$ cat src/rtl/ama_riscv_imm_ctrl.sv
// Decode-stage controller for the immediate generator: ID pipeline register,
// opcode decode to generator select/enable, stall/flush handling and post-reset NOP window.
module ama_riscv_imm_ctrl #(
  parameter int          RST_NOP_CYCLES = 3,
  parameter logic [31:0] NOP_INST       = 32'h00000013
) (
  input  logic        clk,
  input  logic        rst_n,
  input  logic [31:0] inst_in,
  input  logic        inst_valid,
  output logic        inst_ready,
  input  logic        stall,
  input  logic        flush,
  output logic        ig_en,
  output logic [3:0]  ig_sel,
  output logic [24:0] ig_in,
  output logic        id_valid,
  output logic [31:0] id_inst,
  output logic        illegal_inst,
  output logic [1:0]  state
);

  localparam logic [3:0] IG_DISABLED = 4'd0;
  localparam logic [3:0] IG_I_TYPE   = 4'd1;
  localparam logic [3:0] IG_S_TYPE   = 4'd2;
  localparam logic [3:0] IG_B_TYPE   = 4'd3;
  localparam logic [3:0] IG_J_TYPE   = 4'd4;
  localparam logic [3:0] IG_U_TYPE   = 4'd5;

  // Counter only needs to reach RST_NOP_CYCLES-1.
  localparam int              CW       = (RST_NOP_CYCLES > 1) ? $clog2(RST_NOP_CYCLES) : 1;
  localparam logic [CW-1:0]   CNT_LAST = CW'(RST_NOP_CYCLES - 1);

  typedef enum logic [1:0] {
    ST_RST_NOP = 2'd0,
    ST_RUN     = 2'd1,
    ST_HOLD    = 2'd2
  } state_t;

  state_t        state_q;
  logic [CW-1:0] cnt_q;
  logic [3:0]    dec_sel;
  logic          dec_illegal;
  logic          load;

  // Handshake: an instruction transfers on a rising edge where inst_valid && inst_ready;
  // inst_ready is only high in RUN without stall, and inst_in must be held until it transfers.
  assign inst_ready = (state_q == ST_RUN) && !stall;
  assign load       = inst_valid && inst_ready;

  always_comb begin
    dec_sel     = IG_DISABLED;
    dec_illegal = 1'b0;
    case (inst_in[6:0])
      7'b0000011, 7'b0010011, 7'b1100111, 7'b1110011: dec_sel = IG_I_TYPE;
      7'b0100011:                                     dec_sel = IG_S_TYPE;
      7'b1100011:                                     dec_sel = IG_B_TYPE;
      7'b1101111:                                     dec_sel = IG_J_TYPE;
      7'b0110111, 7'b0010111:                         dec_sel = IG_U_TYPE;
      7'b0110011:                                     dec_sel = IG_DISABLED;
      default:                                        dec_illegal = 1'b1;
    endcase
  end

  always_ff @(posedge clk or negedge rst_n) begin
    if (!rst_n) begin
      state_q      <= ST_RST_NOP;
      cnt_q        <= '0;
      id_inst      <= NOP_INST;
      id_valid     <= 1'b0;
      ig_sel       <= IG_DISABLED;
      illegal_inst <= 1'b0;
    end else begin
      case (state_q)
        ST_RST_NOP: begin
          // Flush is irrelevant here: the register already carries bubbles.
          id_inst      <= NOP_INST;
          id_valid     <= 1'b0;
          ig_sel       <= IG_DISABLED;
          illegal_inst <= 1'b0;
          if (cnt_q == CNT_LAST) begin
            state_q <= ST_RUN;
            cnt_q   <= '0;
          end else begin
            cnt_q <= cnt_q + 1'b1;
          end
        end
        ST_RUN: begin
          if (flush) begin
            id_inst      <= NOP_INST;
            id_valid     <= 1'b0;
            ig_sel       <= IG_DISABLED;
            illegal_inst <= 1'b0;
          end else if (stall) begin
            illegal_inst <= 1'b0;
            state_q      <= ST_HOLD;
          end else if (load) begin
            id_inst      <= inst_in;
            id_valid     <= 1'b1;
            ig_sel       <= dec_sel;
            illegal_inst <= dec_illegal;
          end else begin
            id_inst      <= NOP_INST;
            id_valid     <= 1'b0;
            ig_sel       <= IG_DISABLED;
            illegal_inst <= 1'b0;
          end
        end
        ST_HOLD: begin
          if (flush) begin
            id_inst      <= NOP_INST;
            id_valid     <= 1'b0;
            ig_sel       <= IG_DISABLED;
            illegal_inst <= 1'b0;
            state_q      <= ST_RUN;
          end else begin
            // Held instruction stays in place through the release cycle.
            illegal_inst <= 1'b0;
            if (!stall) state_q <= ST_RUN;
          end
        end
        default: state_q <= ST_RST_NOP;
      endcase
    end
  end

  assign ig_en = id_valid && (ig_sel != IG_DISABLED);
  assign ig_in = id_inst[31:7];
  assign state = state_q;

endmodule

$ cat config.mk
export PLATFORM = asap7
export DESIGN_NAME = ama_riscv_imm_ctrl
export DESIGN_NICKNAME = d
export VERILOG_FILES = /design/src/rtl/ama_riscv_imm_ctrl.sv
export SDC_FILE = /design/constraint.sdc
export NUM_CORES = 1
export LEC_CHECK = 0
export CORE_MARGIN = 0.5
export CORE_UTILIZATION = 62
export CORNER = WC
export CTS_CLUSTER_SIZE = 40
export DETAILED_ROUTE_END_ITERATION = 16
export DONT_BUFFER_PORTS = 1
export GPL_ROUTABILITY_DRIVEN = 0
export PLACE_DENSITY = 0.87
export SLEW_MARGIN = 10
export SYNTH_ARGS = -nofsm -noshare
export SYNTH_HDL_FRONTEND = slang
export SYNTH_SLANG_ARGS = --single-unit
$ cat constraint.sdc
# times in ps, capacitances in fF
create_clock -name clk -period 380 [get_ports clk]
set_input_delay 38 -clock clk [delete_from_list [all_inputs] [get_ports clk]]
set_output_delay 38 -clock clk [all_outputs]
set_load 10 [all_outputs]
==> metrics.md, run 1 <==
| Metric | Value |
|---|---|
| Warnings, synthesis | `1` |
| Post-DRT Antenna Nets | `0` |
| Via count | `2550` |
| Adder-Cell Fraction of Synth Area | `0%` |
| Via density | `6.39` |
| Layout cell share with drive strength beyond 1 | `53.0%` |
| Floorplan core area | `46.3 µm²` |
| I/O Buffers | `0` |
| Setup TNS | `-19.0 ps` |
| Gr ovfl total | `0` |
| Simple-Gate Fraction of Synth Area | `7.69%` |
| Max Cap Viol | `0` |
| Ys flop type | `DFFASRHQNx1` |
| Initial core utilization | `64.3%` |
| Site Rows | `25` |
| Final Hold Fails | `0` |
| Leakage | `457 nW` |
| Sinks on Clock Net | `41` |
| Final Cell Area | `41.4 µm²` |
| Max IR drop VDD | `0.00230 V` |
| DP HPWL | `401 µm` |
| N_diodes | `0` |
| CTS root buffer | `BUFx2` |
| Largest family of logic cells by synthesized area | `compound AO/OA/AOI/OAI gates` |
| Post-synthesis xor/xnor area fraction | `0.539%` |
| RSZ-0062 raised after global routing | `true` |
| Final WL | `732 µm` |
| Clk network pwr share | `17.1%` |
| FF-to-FF End | `id_inst[2]$_DFFE_PN0P_` |
| Switch share | `47.4%` |
| Crit-path max FO | `3` |
| Core Util, Final | `89.4%` |
| Largest net degree at the start of global routing | `42` |
| Clock slew seen by the registers of the worst setup and hold paths | `54 ps` |
| Placed Cells | `297` |
| Worst-Skew Late Latency | `79 ps` |
| Max-slew violation count | `0` |
| Clock Tree Buf Depth | `2` |
| Failing checks | `setup timing` |
| Io pins | `104` |
| Die Y | `7.93 µm` |
| Hold path depth | `3` |
| Vias in the first global route | `2244` |
| GR Layer Usage M3 | `31.0%` |
| DP Area | `33.3 µm²` |
| Comb power frac | `53.4%` |
| Post-route setup slack | `-7.77 ps` |
| M4 Use GR | `4.39%` |
| CTS Buf Count | `5` |
| Hold path startpoint | `inst_in[14]` |
| Max-Slew Margin vs Limit | `49.7%` |
| Layout area overhead | `38.9%` |
| HP Class | `primary input to flip-flop` |
| Overall routing resource usage | `14.1%` |
| WL/cell | `1.83 µm` |
| Endpoint, Worst Hold | `id_inst[14]$_DFFE_PN0P_` |
| Pre-antenna DRT Iters | `4` |
| GR peak layer | `M3` |
| Internal power | `0.155 mW` |
| M2 WL | `193 µm` |
| M3 WL | `391 µm` |
| CTS tree | `built` |
| DIE AREA | `62.9 µm²` |
| Cell Area, Synth | `29.8 µm²` |
| Final setup vio count | `6` |
| CP endpoint kind | `output port` |
| Nets | `385` |
| Sequential share of power | `29.5%` |
| Most common cell after layout, fill and taps aside | `BUFx2` |
| Crit Reg-Reg Startpoint | `state[0]$_DFFE_PN0P_` |
| M2 usage | `28.6%` |
| Yosys cell types | `27` |
| CP Launch Type | `flip-flop` |
| DRC viols | `0` |
| R2R Setup Slk | `-3 ps` |
| Req. time, crit path | `342 ps` |
| Outcome | `finished, violations left` |
| Async set-reset flop share out of synthesis | `100%` |
| Syn_area_per_cell | `0.149 µm²` |
| Worst reg-to-reg path cell count | `5` |
| First-pass GRT wire length | `1040 µm` |
| Sw Pwr | `0.141 mW` |
| Skew final | `7.35 ps` |
| Slew @ Worst Pin | `161 ps` |
| Crit path DAT | `350 ps` |
| Post-Layout Cell Count | `399` |
| Fmax | `2.58 GHz` |
| First DRT Iteration DRCs | `79` |
| Die X | `7.93 µm` |
| # H-tree levels | `2` |
| Crit share post-route | `102%` |
| Pwr dens | `7170 nW/µm²` |
| FF+latch count, synth | `41` |
| Crit path time final | `388 ps` |
| CP Class | `flip-flop to output port` |
| M4 WL | `111 µm` |
| Post-synthesis compound-gate area fraction | `21.5%` |
| Most frequent cells in the layout | `BUFx2 (135), INVx1 (47), DFFASRHQNx1 (41), TIEHIx1 (41), AO22x2 (29)` |
| Post-Syn Instances | `200` |
| Sequential share of the synthesized area | `52.2%` |
[logic make-up (layout without fill, tap and decap cells)]
| group | count (synthesis) | count (layout) |
|---|---|---|
| buf+inv | 86 | 195 |
| compound gates | 48 | 48 |
| flops | 41 | 41 |
| simple gates | 22 | 22 |
| other cells | 2 | 42 |
| xor+xnor | 1 | 1 |
[sequential cells by signal, summed over array words and instances, names as in the netlist]
signal,cells
cnt_q,2
id_inst,32
illegal_inst,1
ig_sel,3
id_valid,1
state,2
[power by group through the flow]
stage	combinational, mW	clock (mW)	sequential, mW
finish	0.158	0.0507	0.0875
global route	0.162	0.0533	0.0880
CTS	0.153	0.0510	0.0871
detailed placement	0.126	0	0.0906
global placement	0.124	0	0.0903
floorplan	0.123	0	0.0873
[final cells by class]
cell class	count	area, µm²
Timing Repair Buffer	138	10.7
Clock buffer	7	0.612
Inverter	49	2.26
Tap cell	50	1.46
Fill cell	162	4.93
Multi-Input combinational cell	71	8.86
Tie cell	42	1.84
Clock inverter	1	0.0729
Sequential cell	41	15.5
[stage by stage]
| stage | hold slack [ps] | setup WS (ps) | power, mW |
|---|---|---|---|
| 2_1_floorplan | -4.84 | 36.4 | 0.211 |
| 3_3_place_gp | -1.04 | 25.2 | 0.215 |
| 3_5_place_dp | -2.16 | 18.7 | 0.217 |
| 4_1_cts | 0.294 | -2.50 | 0.291 |
| 5_1_grt | -0.495 | -17.8 | 0.303 |
| 6_report | 5.63 | -7.77 | 0.297 |
[worst max path at each step]
stage | slack [ps] | from | to | cells after the start
after floorplan | 36 | state[0]$_DFFE_PN0P_ | ig_sel[1]$_DFFE_PN0P_ | 6
after global placement | 25 | state[0]$_DFFE_PN0P_ | id_inst[9]$_DFFE_PN0P_ | 4
after detailed placement | 19 | state[0]$_DFFE_PN0P_ | id_inst[26]$_DFFE_PN0P_ | 4
after CTS | -2 | state[0]$_DFFE_PN0P_ | inst_ready | 4
after global routing | -18 | state[0]$_DFFE_PN0P_ | inst_ready | 4
final | -8 | state[0]$_DFFE_PN0P_ | inst_ready | 4
[worst max-delay path, cell delays in order, from the launching register on]
cell,delay (ps)
DFFASRHQNx1,135
INVx8,22
BUFx12f,32
AND3x1,42
BUFx6f,38
[Yosys cell counts (2+ instances only)]
cell type    number  area share [%]
NAND2x1           2            0.59
AND4x1            5             1.7
BUFx2            29             7.1
AO21x1            6             1.8
BUFx3             6             1.8
AND3x1            7             2.1
OAI22x1           3             1.5
INVx1            47             6.9
OA21x2            2            0.69
OR3x1             3            0.88
DFFASRHQNx1      41              52
AO22x2           29              14
AO32x1            3             1.2
OA22x2            3             1.5
NOR2x1            2            0.59
[routing by layer]
layer	vias up	part of all wire, %
M2	1306	26
M4	85	15
M7	-	0
M6	0	0
M3	279	53
M1	880	-
M5	0	4.8
[timing repair]
action | in CTS | in global routing
endpoints found under the setup margin | 1 | 25
setup buffers | 3 | 0
hold buffers | 74 | 17
hold endpoints to repair | 78 | 17
Power figures use the tool's default switching activity.
==> run 2, diff against run 1 <==
Settings changed: CORE_UTILIZATION 62 to 55, PLACE_DENSITY 0.87 to 0.8, SKIP_CTS_REPAIR_TIMING from default to 1.
==> metrics.md, run 2 (synthesized netlist as in run 1, its figures left out) <==
| Metric | Value |
|---|---|
| Final Cell Area | `42.3 µm² (+2.2%)` |
| N_diodes | `0 (unchanged)` |
| M3 WL | `332 µm (-15%)` |
| Post-DRT Antenna Nets | `0 (unchanged)` |
| Max Cap Viol | `0 (unchanged)` |
| Via density | `5.97 (-6.5%)` |
| WL/cell | `1.56 µm (-15%)` |
| Slowest stage cell, crit path | `DFFASRHQNx1` |
| Max IR drop VDD | `0.00335 V (+46%)` |
| CTS root buffer | `BUFx2` |
| Final WL | `642 µm (-12%)` |
| R2R Setup Slk | `-3 ps (about the same)` |
| CP Launch Type | `flip-flop` |
| Critical path origin | `state[0]$_DFFE_PN0P_` |
| Leakage | `465 nW (+1.8%)` |
| FF-to-FF End | `id_inst[9]$_DFFE_PN0P_` |
| Clock Tree Buf Depth | `2 (unchanged)` |
| Largest register by flop count | `id_inst` |
| CTS tree | `built` |
| Fillers | `227 (+40%)` |
| Worst-Skew Late Latency | `79 ps (about the same)` |
| Largest stage delay on the critical path | `139 ps (+4 ps)` |
| Hold path startpoint | `inst_in[5]` |
| Post-route setup slack | `-9.50 ps (-1.73 ps)` |
| Max-slew violation count | `0 (unchanged)` |
| I/O Buffers | `0 (unchanged)` |
| Failing checks | `setup timing` |
| Crit path time final | `390 ps (+1.73 ps)` |
| Clock slew seen by the registers of the worst setup and hold paths | `60 ps (+6 ps)` |
| Slew @ Worst Pin | `162 ps (+0.787 ps)` |
| DP Area | `33.4 µm² (+0.35%)` |
| HP Class | `primary input to flip-flop` |
| RSZ-0062 raised after global routing | `true` |
| Pre-antenna DRT Iters | `4 (unchanged)` |
| Layout area overhead | `42.0%` |
| # H-tree levels | `2 (unchanged)` |
| Most common cell after layout, fill and taps aside | `BUFx2` |
| Crit path DAT | `352 ps (+2 ps)` |
| Die Y | `8.36 µm (+5.4%)` |
| M4 WL | `74 µm (-33%)` |
| Crit path cell chain | `INVx8, BUFx12f, AND3x1, BUFx6f` |
| FF+latch area | `15.5 µm² (unchanged)` |
| Outcome | `finished, violations left` |
| Crit-path max FO | `3 (unchanged)` |
| Critical path capture point | `inst_ready` |
| Req. time, crit path | `342 ps (about the same)` |
| Floorplan core area | `53.1 µm² (+15%)` |
| DP HPWL | `382 µm (-4.7%)` |
| Worst reg-to-reg path cell count | `5 (unchanged)` |
| First DRT Iteration DRCs | `41 (-48%)` |
| Overall routing resource usage | `9.61% (-4.5 points)` |
| CP endpoint kind | `output port` |
| Gr ovfl total | `0 (unchanged)` |
| Skew final | `8.28 ps (+0.926 ps)` |
| Layout cell share with drive strength beyond 1 | `54.2% (+1.2 points)` |
| Crit Reg-Reg Startpoint | `state[0]$_DFFE_PN0P_` |
| CTS Buf Count | `5 (unchanged)` |
| DIE AREA | `69.8 µm² (+11%)` |
| Via count | `2461 (-3.5%)` |
| Final setup vio count | `9 (+3)` |
| Nets | `394 (+2.3%)` |
| Io pins | `104 (unchanged)` |
| M2 WL | `201 µm (+4.1%)` |
| Die X | `8.36 µm (+5.4%)` |
| Final Hold Fails | `0 (unchanged)` |
| Crit share post-route | `103% (+0.45 points)` |
| Sinks on Clock Net | `41 (unchanged)` |
| Largest net degree at the start of global routing | `42 (unchanged)` |
| Fmax | `2.57 GHz (-0.44%)` |
| Site Rows | `27 (+8.0%)` |
| Number of flip-flops in the largest register | `32 (unchanged)` |
| First-pass GRT wire length | `829 µm (-20%)` |
| DRC viols | `0 (unchanged)` |
| Vias in the first global route | `1925 (-14%)` |
| Largest registers | `id_inst (32), ig_sel (3)` |
| Initial core utilization | `56.0% (-8.3 points)` |
| Max-Slew Margin vs Limit | `49.5% (-0.25 points)` |
| Core Util, Final | `79.6% (-9.8 points)` |
| Setup TNS | `-23.1 ps (-4.13 ps)` |
| Area of the multi-input gates | `8.86 µm² (unchanged)` |
| Most frequent cells in the layout | `BUFx2 (145), INVx1 (47), DFFASRHQNx1 (41), TIEHIx1 (41), AO22x2 (29)` |
| CP Class | `flip-flop to output port` |
| Pwr dens | `7180 nW/µm² (+0.16%)` |
[run 2: changes by cell type in the layout (fill, tap and decap cells not counted)]
| cell | delta |
|---|---|
| BUFx2 | +10 |
| BUFx10 | +2 |
| BUFx3 | -1 |
| BUFx8 | -1 |
| INVx3 | -1 |
[run 2: per-layer routing]
layer	global-route usage (%)	up-vias	share of wire [%]
M6	0	0	0
M4	4.25	72	12
M2	20.6	1274	31
M7	0	-	0
M1	-	898	-
M3	18.4	217	52
M5	4.44	0	5.1
[run 2: worst max-delay path, delay by kind of cell, from the launching register on]
kind                   cells  cell delay (ps)
DFF                        1              139
and+or+nand+nor            1               41
buffers and inverters      3               90
[run 2: layout make-up]
type	instances	area share, %
tie	42	4.34
tap	54	3.72
clock buffer	8	2.00
sequential	41	36.8
timing repair buffer	147	26.9
inverter	49	5.34
multi-input combinational	71	21.0
[run 2: worst min-delay path by stage]
stage                     slack [ps]  depth (start not counted)                     end
final                              6                          3   ig_sel[0]$_DFFE_PN0P_
after global routing               3                          4  id_inst[4]$_DFFE_PN1P_
after CTS                        -98                          0  id_inst[0]$_DFFE_PN1P_
after detailed placement        -0.8                          0  id_inst[0]$_DFFE_PN1P_
after global placement           0.1                          0  id_inst[4]$_DFFE_PN1P_
after floorplan                   -5                          0  id_inst[0]$_DFFE_PN1P_
[run 2: power breakdown]
part	internal, mW	leakage, nW	switching, mW	total, mW
Clock	0.0298	14.1	0.0312	0.0610
Combinational	0.0544	370	0.101	0.155
Sequential	0.0800	80.8	0.00715	0.0873
Total	0.164	465	0.139	0.304
[run 2: metrics by stage]
step | setup WS, ps | cells | hold WS, ps | power [mW]
final | -9.50 | 412 | 5.84 | 0.304
after detailed placement | 19.5 | 301 | -0.841 | 0.216
after global routing | -22.4 | 412 | 3.44 | 0.312
after CTS | -75.2 | 309 | -98.5 | 0.276
after floorplan | 36.4 | 240 | -4.84 | 0.211
after global placement | 22.7 | 301 | 0.116 | 0.215
==> run 3, diff against run 2 <==
Settings changed: CORE_MARGIN 0.5 to 1.5.
==> metrics.md, run 3 (synthesized netlist as in run 1, its figures left out) <==
| Metric | Value |
|---|---|
| Outcome | `completed` |
| Die Y | `10.4 µm (+24%)` |
| Slowest stage cell, crit path | `DFFASRHQNx1` |
| Clock slew seen by the registers of the worst setup and hold paths | `52 ps (-7 ps)` |
| Hold path startpoint | `inst_valid` |
| Leakage | `449 nW (-3.5%)` |
| FF+latch area | `15.5 µm² (unchanged)` |
| Sequential share of power | `30.5% (+1.8 points)` |
| Fillers | `229 (+0.88%)` |
| Overall routing resource usage | `6.69% (-2.9 points)` |
| Gr ovfl total | `0 (unchanged)` |
| Clk network pwr share | `17.8% (-2.3 points)` |
| Post-DRT Antenna Nets | `0 (unchanged)` |
| Internal power | `0.149 mW (-9.3%)` |
| Most common cell after layout, fill and taps aside | `BUFx2` |
| Pre-antenna DRT Iters | `3 (-1)` |
| First-pass GRT wire length | `918 µm (+11%)` |
| Largest registers | `id_inst (32), ig_sel (3)` |
| Die X | `10.4 µm (+24%)` |
| Req. time, crit path | `433 ps (+91 ps)` |
| Hold slack | `9.07 ps (+3.23 ps)` |
| Clock Tree Buf Depth | `2 (unchanged)` |
| HP Class | `primary input to flip-flop` |
| Top cell by count, worst path | `BUFx2` |
| N_diodes | `0 (unchanged)` |
| DIE AREA | `107 µm² (+54%)` |
| # H-tree levels | `2 (unchanged)` |
| Final WL | `754 µm (+17%)` |
| DP HPWL | `476 µm (+25%)` |
| DP Area | `33.3 µm² (-0.26%)` |
| Area of the multi-input gates | `8.86 µm² (unchanged)` |
| Floorplan core area | `51.6 µm² (-3.0%)` |
| WL/cell | `1.84 µm (+18%)` |
| CP Launch Type | `flip-flop` |
| Critical path origin | `state[0]$_DFFE_PN0P_` |
| Nets | `394 (unchanged)` |
| Slew @ Worst Pin | `163 ps (+1.65 ps)` |
| Most frequent cells in the layout | `BUFx2 (148), INVx1 (47), DFFASRHQNx1 (41), TIEHIx1 (41), AO22x2 (29)` |
| Max-Slew Margin vs Limit | `49.0% (-0.52 points)` |
| Vias in the first global route | `1781 (-7.5%)` |
| CP Class | `flip-flop to flip-flop` |
| Io pins | `104 (unchanged)` |
| Switch share | `48.2% (+2.4 points)` |
| Via density | `6.05 (+1.3%)` |
| Max Cap Viol | `0 (unchanged)` |
| CTS root buffer | `BUFx2` |
| M3 WL | `386 µm (+16%)` |
| Crit path DAT | `426 ps (+74 ps)` |
| Site Rows | `26 (-3.7%)` |
| Final setup vio count | `0 (-9)` |
| Final Cell Area | `41.7 µm² (-1.3%)` |
| Crit path cell chain | `BUFx2, BUFx2, OA22x2, BUFx2, OAI22x1` |
| Via count | `2482 (+0.85%)` |
| Core Util, Final | `80.9% (+1.4 points)` |
| CP endpoint kind | `flip-flop` |
| CTS Buf Count | `5 (unchanged)` |
| Worst-Skew Late Latency | `79 ps (about the same)` |
| Pwr dens | `6910 nW/µm² (-3.8%)` |
| Largest net degree at the start of global routing | `42 (unchanged)` |
| M4 WL | `95 µm (+28%)` |
| Crit-path max FO | `6 (+3)` |
| Largest register by flop count | `id_inst` |
| Sw Pwr | `0.139 mW (-0.12%)` |
| Skew final | `7.79 ps (-0.484 ps)` |
| CTS tree | `built` |
| Initial core utilization | `57.7% (+1.7 points)` |
| Layout cell share with drive strength beyond 1 | `54.2% (unchanged)` |
| Final Hold Fails | `0 (unchanged)` |
| Crit Reg-Reg Startpoint | `state[0]$_DFFE_PN0P_` |
| Crit path time final | `373 ps (-17.0 ps)` |
| Max-slew violation count | `0 (unchanged)` |
| Sinks on Clock Net | `41 (unchanged)` |
| Max IR drop VDD | `0.00190 V (-43%)` |
| Number of flip-flops in the largest register | `32 (unchanged)` |
| Fmax | `2.68 GHz (+4.6%)` |
| Crit share post-route | `98.0% (-4.5 points)` |
| M2 WL | `238 µm (+18%)` |
| I/O Buffers | `0 (unchanged)` |
| Comb power frac | `51.7% (+0.5 points)` |
| First DRT Iteration DRCs | `54 (+32%)` |
| DRC viols | `0 (unchanged)` |
| Max layer used | `M5` |
| Largest stage delay on the critical path | `146 ps (+7 ps)` |
| Layout area overhead | `40.2%` |
| Total power draw | `0.288 mW (-5.1%)` |
## run 3: final timing paths
| check | end | depth (start not counted) | slack [ps] |
|---|---|---|---|
| min reg2reg | id_inst[4]$_DFFE_PN1P_ | 1 | 83 |
| max in group asynchronous | id_inst[4]$_DFFE_PN1P_ | 4 | 289 |
| min in group asynchronous | id_inst[2]$_DFFE_PN0P_ | 4 | 18 |
| max reg2reg | ig_sel[2]$_DFFE_PN0P_ | 5 | 7 |
| min | illegal_inst$_DFFE_PN0P_ | 2 | 9 |
| max | ig_sel[2]$_DFFE_PN0P_ | 5 | 7 |
## run 3: through the flow
stage	TNS, ps	setup WS (ps)	instances
2_1_floorplan	0	36.4	240
3_3_place_gp	0	34.6	299
3_5_place_dp	0	27.0	299
4_1_cts	-23.6	-13.7	307
5_1_grt	-4.81	-4.81	410
6_report	0	7.47	410
## run 3: layer usage
layer / track usage [%] / up-vias
M7: 0 / -
M6: 0 / 0
M5: 2.94 / 0
M4: 3.99 / 58
M3: 12.4 / 230
M2: 13.7 / 1296
M1: - / 898
## run 3: layout make-up
cell class	count	share of cell area, %
clock buffers	7	1.47
clock inverters	1	0.175
inverters	49	5.42
multi-input cells	71	21.2
flip-flops and latches	41	37.2
well taps	52	3.63
tie cells	42	4.40
repair buffers	147	26.4
## run 3: worst max-delay path: cells and delay by family (launching register included)
family	cells	cell delay (ps)
AO/OA/AOI/OAI	2	69
buffers and inverters	3	132
flip-flops	1	146
## run 3: power by group through the flow
stage	sequential, mW	combinational (mW)	clock, mW
floorplan	0.0873	0.123	0
global placement	0.0906	0.124	0
detailed placement	0.0908	0.126	0
CTS	0.0887	0.126	0.0518
global route	0.0887	0.153	0.0543
finish	0.0880	0.149	0.0512
